**src/rtl/spiker_pkg.sv**
```systemverilog
// Shared types and helpers for the spike feeder and its input FIFO.
// Latency: n/a (types and constant functions only).
// Backpressure: n/a.
package spiker_pkg;

    typedef enum logic [1:0] {
        IDLE = 2'd0,
        RUN  = 2'd1,
        DONE = 2'd2
    } feeder_state_t;

    // Pointer index width for a power-of-two FIFO depth; full/empty adds one MSB on top.
    function automatic int ptr_w(input int depth);
        return (depth <= 2) ? 1 : $clog2(depth);
    endfunction

endpackage

```
**src/rtl/spike_fifo.sv**
```systemverilog
// Generic synchronous FIFO with wrap-around pointers and an occupancy count.
// Latency: a push into an empty FIFO is visible at pop_dat the next cycle.
// Backpressure: pushes while full are dropped; pops while empty are ignored.
module spike_fifo
    import spiker_pkg::*;
#(
    parameter int W     = 4,
    parameter int DEPTH = 8,
    localparam int AW   = ptr_w(DEPTH)
) (
    input  logic          clk,
    input  logic          rst_n,
    input  logic          push,
    input  logic [W-1:0]  push_dat,
    input  logic          pop,
    output logic [W-1:0]  pop_dat,
    output logic [AW:0]   count
);

    logic [AW:0]  wr_ptr;
    logic [AW:0]  rd_ptr;
    logic [W-1:0] mem [DEPTH];
    logic         full;
    logic         empty;
    logic         do_push;
    logic         do_pop;

    // Same index with differing wrap bits means the writer is a full lap ahead.
    assign full    = (wr_ptr[AW] != rd_ptr[AW]) && (wr_ptr[AW-1:0] == rd_ptr[AW-1:0]);
    assign empty   = (wr_ptr == rd_ptr);
    assign do_push = push && !full;
    assign do_pop  = pop && !empty;
    assign count   = wr_ptr - rd_ptr;
    assign pop_dat = empty ? '0 : mem[rd_ptr[AW-1:0]];

    always_ff @(posedge clk or negedge rst_n) begin
        if (!rst_n) begin
            wr_ptr <= '0;
            rd_ptr <= '0;
        end else begin
            if (do_push) wr_ptr <= wr_ptr + (AW+1)'(1);
            if (do_pop)  rd_ptr <= rd_ptr + (AW+1)'(1);
        end
    end

    always_ff @(posedge clk) begin
        if (do_push) mem[wr_ptr[AW-1:0]] <= push_dat;
    end

endmodule

```
**src/rtl/spike_feeder.sv**
```systemverilog
// Feeds queued spike vectors to the network one frame at a time and tallies output spikes.
// Latency: push->net_sample_ready 1 cycle; start condition->net_start 1 cycle.
// Backpressure: wr_ready drops when the FIFO is full; samples on an empty FIFO flag underrun.
module spike_feeder
    import spiker_pkg::*;
#(
    parameter int N_IN      = 4,
    parameter int N_OUT     = 2,
    parameter int DEPTH     = 8,
    parameter int FRAME_LEN = 3,
    parameter int CNT_W     = 8
) (
    input  logic                   clk,
    input  logic                   rst_n,
    input  logic                   wr_valid,
    input  logic [N_IN-1:0]        wr_data,
    output logic                   wr_ready,
    input  logic                   net_ready,
    input  logic                   net_sample,
    input  logic [N_OUT-1:0]       net_out_spikes,
    output logic                   net_start,
    output logic                   net_sample_ready,
    output logic [N_IN-1:0]        net_in_spikes,
    output logic                   frame_done,
    output logic [N_OUT*CNT_W-1:0] spike_cnt,
    output logic                   underrun
);

    localparam int AW = ptr_w(DEPTH);
    localparam int SW = $clog2(FRAME_LEN + 1);
    localparam logic [AW:0]   FULL_CNT = (AW+1)'(DEPTH);
    localparam logic [SW-1:0] LAST_IDX = SW'(FRAME_LEN - 1);

    feeder_state_t    state;
    feeder_state_t    state_nxt;
    logic [AW:0]      fifo_cnt;
    logic             fifo_empty;
    logic             start_run;
    logic             take;
    logic             starve;
    logic             frame_end;
    logic [SW-1:0]    sample_cnt;
    logic [CNT_W-1:0] cnt [N_OUT];

    assign fifo_empty       = (fifo_cnt == '0);
    assign wr_ready         = (fifo_cnt != FULL_CNT);
    assign net_sample_ready = !fifo_empty;

    assign start_run = (state == IDLE) && net_ready && !fifo_empty;
    assign take      = (state == RUN) && net_sample && !fifo_empty;
    assign starve    = (state == RUN) && net_sample && fifo_empty;
    assign frame_end = take && (sample_cnt == LAST_IDX);

    spike_fifo #(
        .W     (N_IN),
        .DEPTH (DEPTH)
    ) u_fifo (
        .clk      (clk),
        .rst_n    (rst_n),
        .push     (wr_valid),
        .push_dat (wr_data),
        .pop      (take),
        .pop_dat  (net_in_spikes),
        .count    (fifo_cnt)
    );

    always_ff @(posedge clk or negedge rst_n) begin
        if (!rst_n) state <= IDLE;
        else        state <= state_nxt;
    end

    always_comb begin
        state_nxt = state;
        case (state)
            IDLE:    if (start_run) state_nxt = RUN;
            RUN:     if (frame_end) state_nxt = DONE;
            DONE:    state_nxt = IDLE;
            default: state_nxt = IDLE;
        endcase
    end

    always_comb begin
        net_start  = 1'b0;
        frame_done = 1'b0;
        case (state)
            RUN:     net_start  = 1'b1;
            DONE:    frame_done = 1'b1;
            default: ;
        endcase
    end

    // Counts stay frozen after a frame so the host can read them until the next start.
    always_ff @(posedge clk or negedge rst_n) begin
        if (!rst_n) begin
            sample_cnt <= '0;
            underrun   <= 1'b0;
            for (int i = 0; i < N_OUT; i++) cnt[i] <= '0;
        end else if (start_run) begin
            sample_cnt <= '0;
            underrun   <= 1'b0;
            for (int i = 0; i < N_OUT; i++) cnt[i] <= '0;
        end else begin
            if (starve) underrun <= 1'b1;
            if (take) begin
                sample_cnt <= sample_cnt + SW'(1);
                for (int i = 0; i < N_OUT; i++) begin
                    if (net_out_spikes[i] && (cnt[i] != '1)) cnt[i] <= cnt[i] + CNT_W'(1);
                end
            end
        end
    end

    always_comb begin
        spike_cnt = '0;
        for (int i = 0; i < N_OUT; i++) spike_cnt[i*CNT_W +: CNT_W] = cnt[i];
    end

endmodule

```
**config.mk**
```make
export PLATFORM = ihp-sg13g2
export DESIGN_NAME = spike_feeder
export DESIGN_NICKNAME = d
export VERILOG_FILES = /design/src/rtl/spiker_pkg.sv /design/src/rtl/spike_fifo.sv /design/src/rtl/spike_feeder.sv
export SDC_FILE = /design/constraint.sdc
export NUM_CORES = 1
export LEC_CHECK = 0
export BUFFER_PORTS_ARGS = -buffer_cell sg13g2_buf_4
export CORE_ASPECT_RATIO = 1.4
export CORE_UTILIZATION = 34
export CTS_BUF_LIST = sg13g2_buf_8
export DETAILED_ROUTE_END_ITERATION = 16
export GPL_TIMING_DRIVEN = 0
export PLACE_DENSITY = 0.5
export REMOVE_ABC_BUFFERS = 1
export SLEW_MARGIN = 20
export SYNTH_ARGS = -nofsm -noshare
export SYNTH_HDL_FRONTEND = slang
export SYNTH_HIERARCHICAL = 1
export SYNTH_SLANG_ARGS = --single-unit
```
**constraint.sdc**
```tcl
create_clock -name clk -period 2.2 [get_ports clk]
set_input_delay 0.33 -clock clk [delete_from_list [all_inputs] [get_ports clk]]
set_output_delay 0.33 -clock clk [all_outputs]
set_load 0.02 [all_outputs]
```
==> results of run 1 <==
-- flip-flops by register name, summed over array words and instances (netlist names) --
register       flops
spike_cnt         16
state              2
u_fifo/rd_ptr      4
u_fifo/wr_ptr      4
sample_cnt         2
underrun           1
u_fifo/mem        32
-- cell families after synthesis --
family / after synthesis
AND/OR/NAND/NOR: 110
AO/OA/AOI/OAI: 22
XOR/XNOR: 15
buffers and inverters: 32
multiplexers: 48
flip-flops: 61
other: 1
-- worst min-delay path by stage --
stage	start	end	slack, ps
after detailed placement	underrun$_DFFE_PN0P_	underrun$_DFFE_PN0P_	290
after floorplan	sample_cnt[1]$_DFFE_PN0P_	state[1]$_DFFE_PN0P_	290
final	underrun$_DFFE_PN0P_	underrun$_DFFE_PN0P_	290
after global routing	net_sample	underrun$_DFFE_PN0P_	290
after CTS	net_sample	underrun$_DFFE_PN0P_	280
after global placement	underrun$_DFFE_PN0P_	underrun$_DFFE_PN0P_	290
-- area by class of cell --
cell class / instances / area, um2
clock buffer: 17 / 401
clock inverter: 3 / 16.3
fill: 1020 / 9800
inverter: 18 / 98.0
multi-input combinational: 195 / 2570
sequential: 61 / 2990
tie: 32 / 232
timing repair buffer: 56 / 660
-- synthesized netlist by cell type, drive strengths merged --
cell type	instances	area, um2
dfrbpq	61	2990
nor4	3	54.4
inv	18	98.0
a21o	3	38.1
xnor2	10	145
tiehi	1	7.26
or4	1	14.5
o21ai	4	36.3
nand2	16	116
and4	6	87.1
mux2	40	726
and2	4	36.3
mux4	8	305
nor2	15	109
nand4	13	142
nand3b	3	38.1
buf	14	230
and3	6	76.2
or2	1	9.07
nand2b	4	36.3
a221oi	2	29.0
a21oi	13	118
nor2b	11	99.8
or3	2	27.2
nor3	11	114
xor2	5	72.6
nand3	14	127
-- per-layer routing --
layer / vias up / GRT usage (%) / wire length, um
Metal4: 0 / 0.165 / 112
Metal1: 1239 / - / -
Metal5: - / 0 / 0
Metal3: 25 / 7.93 / 4350
Metal2: 1011 / 13.5 / 5370
-- repair_timing --
action / 4_1_cts / 5_1_grt
setup buffers: 0 / 2
hold buffers: 0 / 0
endpoints found under the setup margin: 0 / 29
resized for setup: 0 / 2
-- cells in the final DEF, fill, tap and decap left out, drive strengths merged, types with 5 or more instances in the layout --
cell    Yosys  routed
mux4        8       8
nor2b      11      11
and3        6       6
a21oi      13      13
nand4      13      13
nor3       11      11
nand2      16      16
xor2        5       5
dfrbpq     61      61
inv        18      21
nand3      14      14
nor2       15      15
xnor2      10      10
buf        14      73
mux2       40      40
tiehi       1      32
and4        6       6
-- power groups by stage --
stage / clock, mW / combinational [mW] / sequential (mW)
6_report: 0.879 / 1.58 / 2.31
5_1_grt: 0.962 / 1.75 / 2.35
4_1_cts: 0.909 / 1.62 / 2.29
3_5_place_dp: 0 / 1.60 / 2.30
3_3_place_gp: 0 / 1.43 / 2.41
2_1_floorplan: 0 / 1.02 / 2.35
-- worst max-delay path, cell delays in order, from the launching register on --
cell      delay, ps
dfrbpq_1        190
buf_1           170
inv_1           150
o21ai_1         100
a221oi_1        110
nor3_1          190
nor4_2          140
nor2_1          240
nand4_1         270
a21o_1          170
mux2_1          110
==> flow_summary.yaml, run 1 <==
run_status:
  outcome: "finished, violations left"
  violations_in_the_final_reports: "max-fanout violations"
power_and_ir_drop:
  power.internal_mw: 3.50
  power.ir.vdd_worst_v: 0.0134
  cellLeakagePower_nw: 653
  power.total_mw: 4.77
  power_per_cell_area_nw_per_um2: 685
  power.clock.fraction_pct: 18.4
  netSwitchingPower_mw: 1.27
  power.share.switching_pct: 26.7
  power.sequential.fraction_pct: 48.4
  share_comb_of_total_power_pct: 33.1
synthesis:
  synthSimpleGateAreaFrac_pct: 18.5
  synth_cells: 289
  synth_area_um2: 5880
  syn_area_cell_um2: 20.3
  yosys.area_share.xor_xnor_pct: 3.70
  synth_cell_types: 34
  synth_sequential_area_ratio_pct: 50.8
  synth_compound_gate_area_share_pct: 3.76
  postSynthRegisterBits: 61
  muxShareOfSynthArea_pct: 17.5
  main_combinational_cell_family_by_area_after_synthesis: "simple AND/OR/NAND/NOR gates"
  ys.warnings.count: 4
critical_path:
  critical_path.reg2reg.endpoint: "u_fifo/rd_ptr[3]$_DFFE_PN0P_"
  crit_start: "u_fifo/rd_ptr[1]$_DFFE_PN0P_"
  crit_end: "u_fifo/rd_ptr[3]$_DFFE_PN0P_"
  timing.critical_path.arrival_ps: 2050
  reg2reg_from: "u_fifo/rd_ptr[1]$_DFFE_PN0P_"
  cp_data_required_time_ps: 2310
  worstSetupPathType: "flop to flop"
  crit_fanout: 8
  r2r_cells: 10
  setup.worst_path.start_class: "flop"
  cp-end-kind: "flop"
  reg2reg_setup_slack_ps: 250
sta:
  drv_fanout: 1
  timing.slew.headroom_pct: 82.5
  final.min_clock_period_ps: 1950
  rsz0062_at_grt: "no"
  timing_max_transition_violations_final: 0
  setup_violations: 0
  final.setup.worst_slack_ps: 254
  hold_viol: 0
  fin_worst_skew_ps: 5.24
  worst_hold_slack_ps: 288
  final.period_utilization_pct: 88.5
  worst-slew-pin-transition_ps: 439
  finalSetupTns_ps: 0
  maxClockFrequency_mhz: 514
final_layout:
  diodes: 0
  utilization_pct: 41.5
  number_of_nets_in_the_layout: 392
  area_growth_pct: 18.5
  design_area_um2: 6970
  final_layout_size_suffix_gt1_share_pct: 15.4
  fin_cells: 382
die:
  cell_rows: 40
  floorplan.core_area_um2: 16800
  tapCellCount: 0
  fp.dieArea_um2: 27900
  io_pins: 36
  initial_core_util_pct: 35.1
  die_width_um: 146
  die_y_um: 191
routing:
  drtPass1Iterations: 5
  vias_per_cell: 5.96
  drt.antenna.violating_nets: 0
  vias: 2275
  drtIter0Drc: 109
  detail_route.wirelength_mm: 9.83
  average_wire_per_cell_in_the_routed_design_um: 25.7
  remaining_drc_errors: 0
placement:
  gp_congestion: 0.469
  place_worst_setup_slack_ps: 21.2
  placedCellCount: 361
  placement.io_buffers: 35
  hpwlAfterDp_mm: 7.38
  placed_inst_area_um2: 6530
grt:
  track_usage_pct: 5.22
  grt_pass1_wl_mm: 15.8
  overflow: 0
  maximum_number_of_pins_on_one_net_before_global_route_repair: 17
  number_of_antenna_violations_at_the_first_check_in_global_routing: 0
  grt_pass1_vias: 2387
min_path:
  hold-path-cell-count: 2
  holdCritPathClass: "flop to flop"
clock_tree:
  cts_buffer_depth: 2
  tritoncts.num_buffers: 17
  clk_transition_reported_paths_ps: 30
  cts.htree.levels: 4
  cts.sinks: 61
  clock_tree_from_tritoncts: "built"
  ctsRootBufferMaster: "buf_8"
  clk-insertion-delay-late_ps: 220
job:
  drv_cap: 0
Power figures use the tool's default switching activity.
==> inputs of run 2 (changes only) <==
--- a/config.mk
+++ b/config.mk
@@ -8,3 +8,3 @@
 export BUFFER_PORTS_ARGS = -buffer_cell sg13g2_buf_4
-export CORE_ASPECT_RATIO = 1.4
+export CORE_ASPECT_RATIO = 0.9
 export CORE_UTILIZATION = 34
--- a/constraint.sdc
+++ b/constraint.sdc
@@ -3,2 +3,2 @@
 set_output_delay 0.33 -clock clk [all_outputs]
-set_load 0.02 [all_outputs]
+set_load 0.005 [all_outputs]
==> run 2 against run 1 <==
Net effect:
- utilization rose by 0.097 points
- total power down 1.6%
- die area fell by 0.42%
- maximum frequency fell by 3.6%
- critical path type is now flop to output pin
- sequential share of layout area barely moved
- the run still ends with max-fanout violations unresolved
- largest power group unchanged
- hold slack improved by 6.5 ps
- first-iteration DRC count shrank 8.3%
==> flow_summary.yaml, run 2 (synthesized netlist as in run 1, its figures left out) <==
die:
  die_y_um: 160
  cell_rows: 32
  fp.dieArea_um2: 27700
  die_width_um: 174
  initial_core_util_pct: 35.2
  tapCellCount: 0
  floorplan.core_area_um2: 16700
  io_pins: 36
grt:
  overflow: 0
  grt_pass1_wl_mm: 16.1
  grt_util_metal4_pct: 0
  globalRoutemetal2Util_pct: 11.9
  grt_pass1_vias: 2464
  number_of_antenna_violations_at_the_first_check_in_global_routing: 0
  busiest_layer: "Metal2"
  track_usage_pct: 5.17
  metal3_capacity_usage_during_global_routing_pct: 9.03
  maximum_number_of_pins_on_one_net_before_global_route_repair: 17
run_status:
  outcome: "finished, violations left"
  violations_in_the_final_reports: "max-fanout violations"
job:
  drv_cap: 0
min_path:
  hold-path-cell-count: 2
  holdCritPathClass: "flop to flop"
sta:
  worst_hold_slack_ps: 295
  hold_viol: 0
  timing_max_transition_violations_final: 0
  fin_worst_skew_ps: 3.52
  setup_violations: 0
  drv_fanout: 1
  final.min_clock_period_ps: 2020
  maxClockFrequency_mhz: 495
  final.period_utilization_pct: 91.8
  worst-slew-pin-transition_ps: 645
  timing.slew.headroom_pct: 74.3
critical_path:
  setup.worst_path.start_class: "flop"
  crit_end: "net_in_spikes[0]"
  timing.critical_path.arrival_ps: 1690
  cp_data_required_time_ps: 1870
  reg2reg_setup_slack_ps: 210
  cp-end-kind: "output pin"
  critical-path-max-stage-delay_ps: 570
  r2r_cells: 11
  critical_path.reg2reg.endpoint: "u_fifo/rd_ptr[3]$_DFFE_PN0P_"
  timing.critical_path.slowest_stage_cell: "nor4_1"
  crit_path_cell_trace: "buf_1 > xor2_1 > nor4_1 > a21oi_1 > buf_4"
  reg2reg_from: "u_fifo/rd_ptr[0]$_DFFE_PN0P_"
  crit_fanout: 8
  worstSetupPathType: "flop to output pin"
  crit_start: "u_fifo/rd_ptr[2]$_DFFE_PN0P_"
placement:
  placement.io_buffers: 35
  hpwlAfterDp_mm: 7.26
  gp_congestion: 0.483
final_layout:
  number_of_nets_in_the_layout: 393
  area_growth_pct: 18.4
  final_common_cell: "dfrbpq_1"
  flip_flop_count_of_the_largest_register_all_copies_and_words_added: 32
  final_layout_size_suffix_gt1_share_pct: 15.4
  utilization_pct: 41.6
  diodes: 0
  mostFrequentLayoutCells: "dfrbpq_1 (61), mux2_1 (40), buf_4 (35)"
routing:
  vias_per_cell: 6.01
  remaining_drc_errors: 0
  average_wire_per_cell_in_the_routed_design_um: 25.9
  drtPass1Iterations: 4
  detail_route.wirelength_mm: 9.94
  drt.antenna.violating_nets: 0
  drtIter0Drc: 100
  vias: 2303
clock_tree:
  tritoncts.num_buffers: 17
  cts.sinks: 61
  clk_transition_reported_paths_ps: 30
  clk-insertion-delay-late_ps: 220
  cts_buffer_depth: 2
  cts.htree.levels: 4
  clock_tree_from_tritoncts: "built"
  ctsRootBufferMaster: "buf_8"
power_and_ir_drop:
  power_per_cell_area_nw_per_um2: 674
  cellLeakagePower_nw: 647
  power.ir.vdd_worst_v: 0.00736
  power.total_mw: 4.69
[run 2: cell types whose count changed in the layout (fill, tap and decap cells not counted), sizes merged]
cell	delta
buf	+1
[run 2: cell type report]
class                           instances  area [um2]
Tie cell                               32         232
Multi-Input combinational cell        195        2560
Clock inverter                          3        16.3
Fill cell                            1021        9760
Inverter                               18        98.0
Timing Repair Buffer                   57         671
Sequential cell                        61        2990
Clock buffer                           17         401
[run 2: through the flow]
stage | setup TNS [ps] | cell area, um2 | cells | worst slack (ps)
floorplan | 0 | 5880 | 306 | 174
global placement | -8350 | 6380 | 341 | -464
detailed placement | 0 | 6520 | 360 | 49.6
CTS | 0 | 6940 | 380 | 16.3
global route | -0.542 | 6960 | 383 | -0.542
finish | 0 | 6960 | 383 | 181
[run 2: what timing repair did]
action,CTS,global route
hold buffers,0,0
endpoints found under the setup margin,0,27
gates resized for setup,0,1
setup buffers,0,3
[run 2: how the worst min path moves through the flow]
stage	start	end	slack, ps
5_1_grt	net_sample	underrun$_DFFE_PN0P_	290
6_report	underrun$_DFFE_PN0P_	underrun$_DFFE_PN0P_	290
4_1_cts	net_sample	underrun$_DFFE_PN0P_	290
2_1_floorplan	underrun$_DFFE_PN0P_	underrun$_DFFE_PN0P_	280
3_5_place_dp	underrun$_DFFE_PN0P_	underrun$_DFFE_PN0P_	290
3_3_place_gp	underrun$_DFFE_PN0P_	underrun$_DFFE_PN0P_	290
[run 2: power by group]
part	total [mW]	switching, mW	internal [mW]
Sequential	2.29	0.174	2.11
Clock	0.889	0.324	0.564
Combinational	1.52	0.692	0.827
Total	4.69	1.19	3.50
[run 2: per-layer routing]
metal,share of wire (%),routed length [um]
Metal2,51,5060
Metal3,48,4780
Metal4,0.94,93
Metal5,0,0
[run 2: worst max-delay path: cells and delay by family (launching register included)]
family	cells	cell delay [ps]
buffers and inverters	2	350
and+or+nand+nor	1	570
xor gates and xnor gates	1	220
DFF	1	180
AOI/OAI and AO/OA	1	150
==> inputs of run 3 (changes only) <==
- BUFFER_PORTS_ARGS: -buffer_cell sg13g2_buf_4 -> -buffer_cell sg13g2_buf_2
- CORE_ASPECT_RATIO: 0.9 -> not set
- MAX_ROUTING_LAYER: not set -> Metal4
==> run 3 against run 2 <==
Net effect:
- the run still ends with max-fanout violations unresolved
- sequential power about the same
- worst setup slack got worse by 18 ps
- final area decreased by 2.5%
- total power decreased by 1.5%
- critical path depth increased by 6
- die area about the same
- wire length decreased by 1.2%
- hold slack got worse by 5.1 ps
- first-iteration DRC count increased by 13%
- clock skew increased by 0.73 ps
- maximum frequency decreased by 0.88%
- via count decreased by 0.17%
==> flow_summary.yaml, run 3 (synthesized netlist as in run 1, its figures left out) <==
final_layout:
  area_growth_pct: 15.5
  final_common_cell: "dfrbpq_1"
  mostFrequentLayoutCells: "dfrbpq_1 (61), mux2_1 (40), buf_2 (37)"
  diodes: 0
  flip_flop_count_of_the_largest_register_all_copies_and_words_added: 32
  layout.filler_cells: 1047
  final_layout_size_suffix_gt1_share_pct: 15.6
  number_of_nets_in_the_layout: 394
min_path:
  hold-path-cell-count: 2
  worst_hold_path.endpoint: "underrun$_DFFE_PN0P_"
  worst_hold_startpoint: "underrun$_DFFE_PN0P_"
  holdCritPathClass: "flop to flop"
placement:
  placement.io_buffers: 35
  place_worst_setup_slack_ps: 41.9
  hpwlAfterDp_mm: 7.10
  gp_congestion: 0.595
clock_tree:
  clk_transition_reported_paths_ps: 30
  clk-insertion-delay-late_ps: 220
  tritoncts.num_buffers: 17
  cts_buffer_depth: 2
  cts_hold_buf: 0
  cts.sinks: 61
  clock_tree_from_tritoncts: "built"
  cts.htree.levels: 4
  ctsRootBufferMaster: "buf_8"
sta:
  timing.slew.headroom_pct: 83.6
  worst_hold_slack_ps: 290
  rsz0062_at_grt: "no"
  setup_violations: 0
  timing_max_transition_violations_final: 0
  maxClockFrequency_mhz: 491
  drv_fanout: 1
  final.min_clock_period_ps: 2040
  hold_viol: 0
  final.period_utilization_pct: 92.6
  final.setup.worst_slack_ps: 163
  fin_worst_skew_ps: 4.25
  worst-slew-pin-transition_ps: 410
critical_path:
  worstSetupPathType: "flop to flop"
  cp_data_required_time_ps: 2310
  cp-end-kind: "flop"
  crit_fanout: 8
  critical_path.reg2reg.endpoint: "u_fifo/rd_ptr[3]$_DFFE_PN0P_"
  reg2reg_from: "u_fifo/rd_ptr[0]$_DFFE_PN0P_"
  setup.worst_path.start_class: "flop"
  r2r_cells: 11
  reg2reg_setup_slack_ps: 160
  timing.critical_path.arrival_ps: 2140
die:
  initial_core_util_pct: 34.9
  die_y_um: 167
  fp.dieArea_um2: 27700
  io_pins: 36
  cell_rows: 34
  floorplan.core_area_um2: 16800
  die_width_um: 167
  tapCellCount: 0
grt:
  track_usage_pct: 7.08
  grt_pass1_wl_mm: 15.7
  grt_pass1_vias: 2417
  overflow: 0
  maximum_number_of_pins_on_one_net_before_global_route_repair: 17
  number_of_antenna_violations_at_the_first_check_in_global_routing: 0
power_and_ir_drop:
  power.clock.fraction_pct: 19.2
  power.ir.vdd_worst_v: 0.00780
  power.share.switching_pct: 25.7
  cellLeakagePower_nw: 660
  netSwitchingPower_mw: 1.19
  power.sequential.fraction_pct: 49.5
  power_per_cell_area_nw_per_um2: 681
  power.internal_mw: 3.43
  share_comb_of_total_power_pct: 31.3
routing:
  drtPass1Iterations: 4
  drt.antenna.violating_nets: 0
  routed-wl-metal4_um: 89
  remaining_drc_errors: 0
  vias: 2299
  drtIter0Drc: 113
  average_wire_per_cell_in_the_routed_design_um: 25.6
  wl_metal3_mm: 4.56
  detail_route.wirelength_mm: 9.82
  vias_per_cell: 5.99
  detail_route.wirelength.metal2_mm: 5.17
run_status:
  outcome: "finished, violations left"
  violations_in_the_final_reports: "max-fanout violations"
job:
  drv_cap: 0
run 3: layout make-up:
cell class                 instances  area, um2  share of cell area [%]
inverter                          18       98.0                    1.44
tie                               32        232                    3.42
clock buffer                      17        401                    5.90
clock inverter                     3       16.3                   0.240
timing repair buffer              58        488                    7.19
sequential                        61       2990                    44.0
multi-input combinational        195       2570                    37.8
run 3: worst max-delay path by stage:
| stage | cells after the start | to | slack, ps | from |
|---|---|---|---|---|
| 6_report | 11 | u_fifo/rd_ptr[3]$_DFFE_PN0P_ | 160 | u_fifo/rd_ptr[0]$_DFFE_PN0P_ |
| 5_1_grt | 11 | u_fifo/rd_ptr[3]$_DFFE_PN0P_ | 5 | u_fifo/rd_ptr[0]$_DFFE_PN0P_ |
| 4_1_cts | 11 | u_fifo/rd_ptr[3]$_DFFE_PN0P_ | 20 | u_fifo/rd_ptr[0]$_DFFE_PN0P_ |
| 3_5_place_dp | 11 | spike_cnt[10]$_DFFE_PN0P_ | 40 | u_fifo/rd_ptr[0]$_DFFE_PN0P_ |
| 3_3_place_gp | 8 | spike_cnt[9]$_DFFE_PN0P_ | -420 | u_fifo/rd_ptr[0]$_DFFE_PN0P_ |
| 2_1_floorplan | 8 | spike_cnt[10]$_DFFE_PN0P_ | 170 | u_fifo/rd_ptr[0]$_DFFE_PN0P_ |
run 3: through the flow:
| stage | setup TNS [ps] | instances | util [%] | instance area (um2) | total power [mW] |
|---|---|---|---|---|---|
| after global placement | -7350 | 341 | 36.8 | 6190 | 3.66 |
| after detailed placement | 0 | 361 | 37.6 | 6340 | 3.73 |
| after CTS | 0 | 384 | 40.3 | 6790 | 4.66 |
| final | 0 | 384 | 40.3 | 6790 | 4.62 |
| after global routing | 0 | 384 | 40.3 | 6790 | 4.89 |
| after floorplan | 0 | 306 | - | 5880 | 3.28 |
run 3: power by group through the flow:
| stage | logic [mW] | clock network (mW) | registers [mW] |
|---|---|---|---|
| 2_1_floorplan | 0.952 | 0 | 2.33 |
| 3_3_place_gp | 1.25 | 0 | 2.41 |
| 3_5_place_dp | 1.43 | 0 | 2.30 |
| 4_1_cts | 1.47 | 0.904 | 2.29 |
| 5_1_grt | 1.61 | 0.958 | 2.33 |
| 6_report | 1.45 | 0.886 | 2.29 |
run 3: timing repair:
| action | 4_1_cts | 5_1_grt |
|---|---|---|
| gates resized for setup | 1 | 1 |
| endpoints found under the setup margin | 2 | 17 |
| cloned | 0 | 0 |
| endpoints found under the hold margin | 0 | 0 |
| pin swaps | 1 | 0 |
| setup buffers | 3 | 0 |
run 3: layer usage:
metal / part of all wire [%] / up-vias / GRT usage [%]
Metal5: 0 / - / -
Metal4: 0.91 / 0 / 0
Metal3: 46 / 23 / 8.34
Metal2: 53 / 1039 / 12.5
Metal1: - / 1237 / -
run 3: critical path: stages (launching register included):
cell and delay [ps]:
dfrbpq_1 180, buf_2 190, nand2b_1 150, o21ai_1 190, a221oi_1 110, nor3_1 200, nor4_2 70, buf_1 120
nor2_1 240, nand4_1 210, a21o_1 140, mux2_1 110
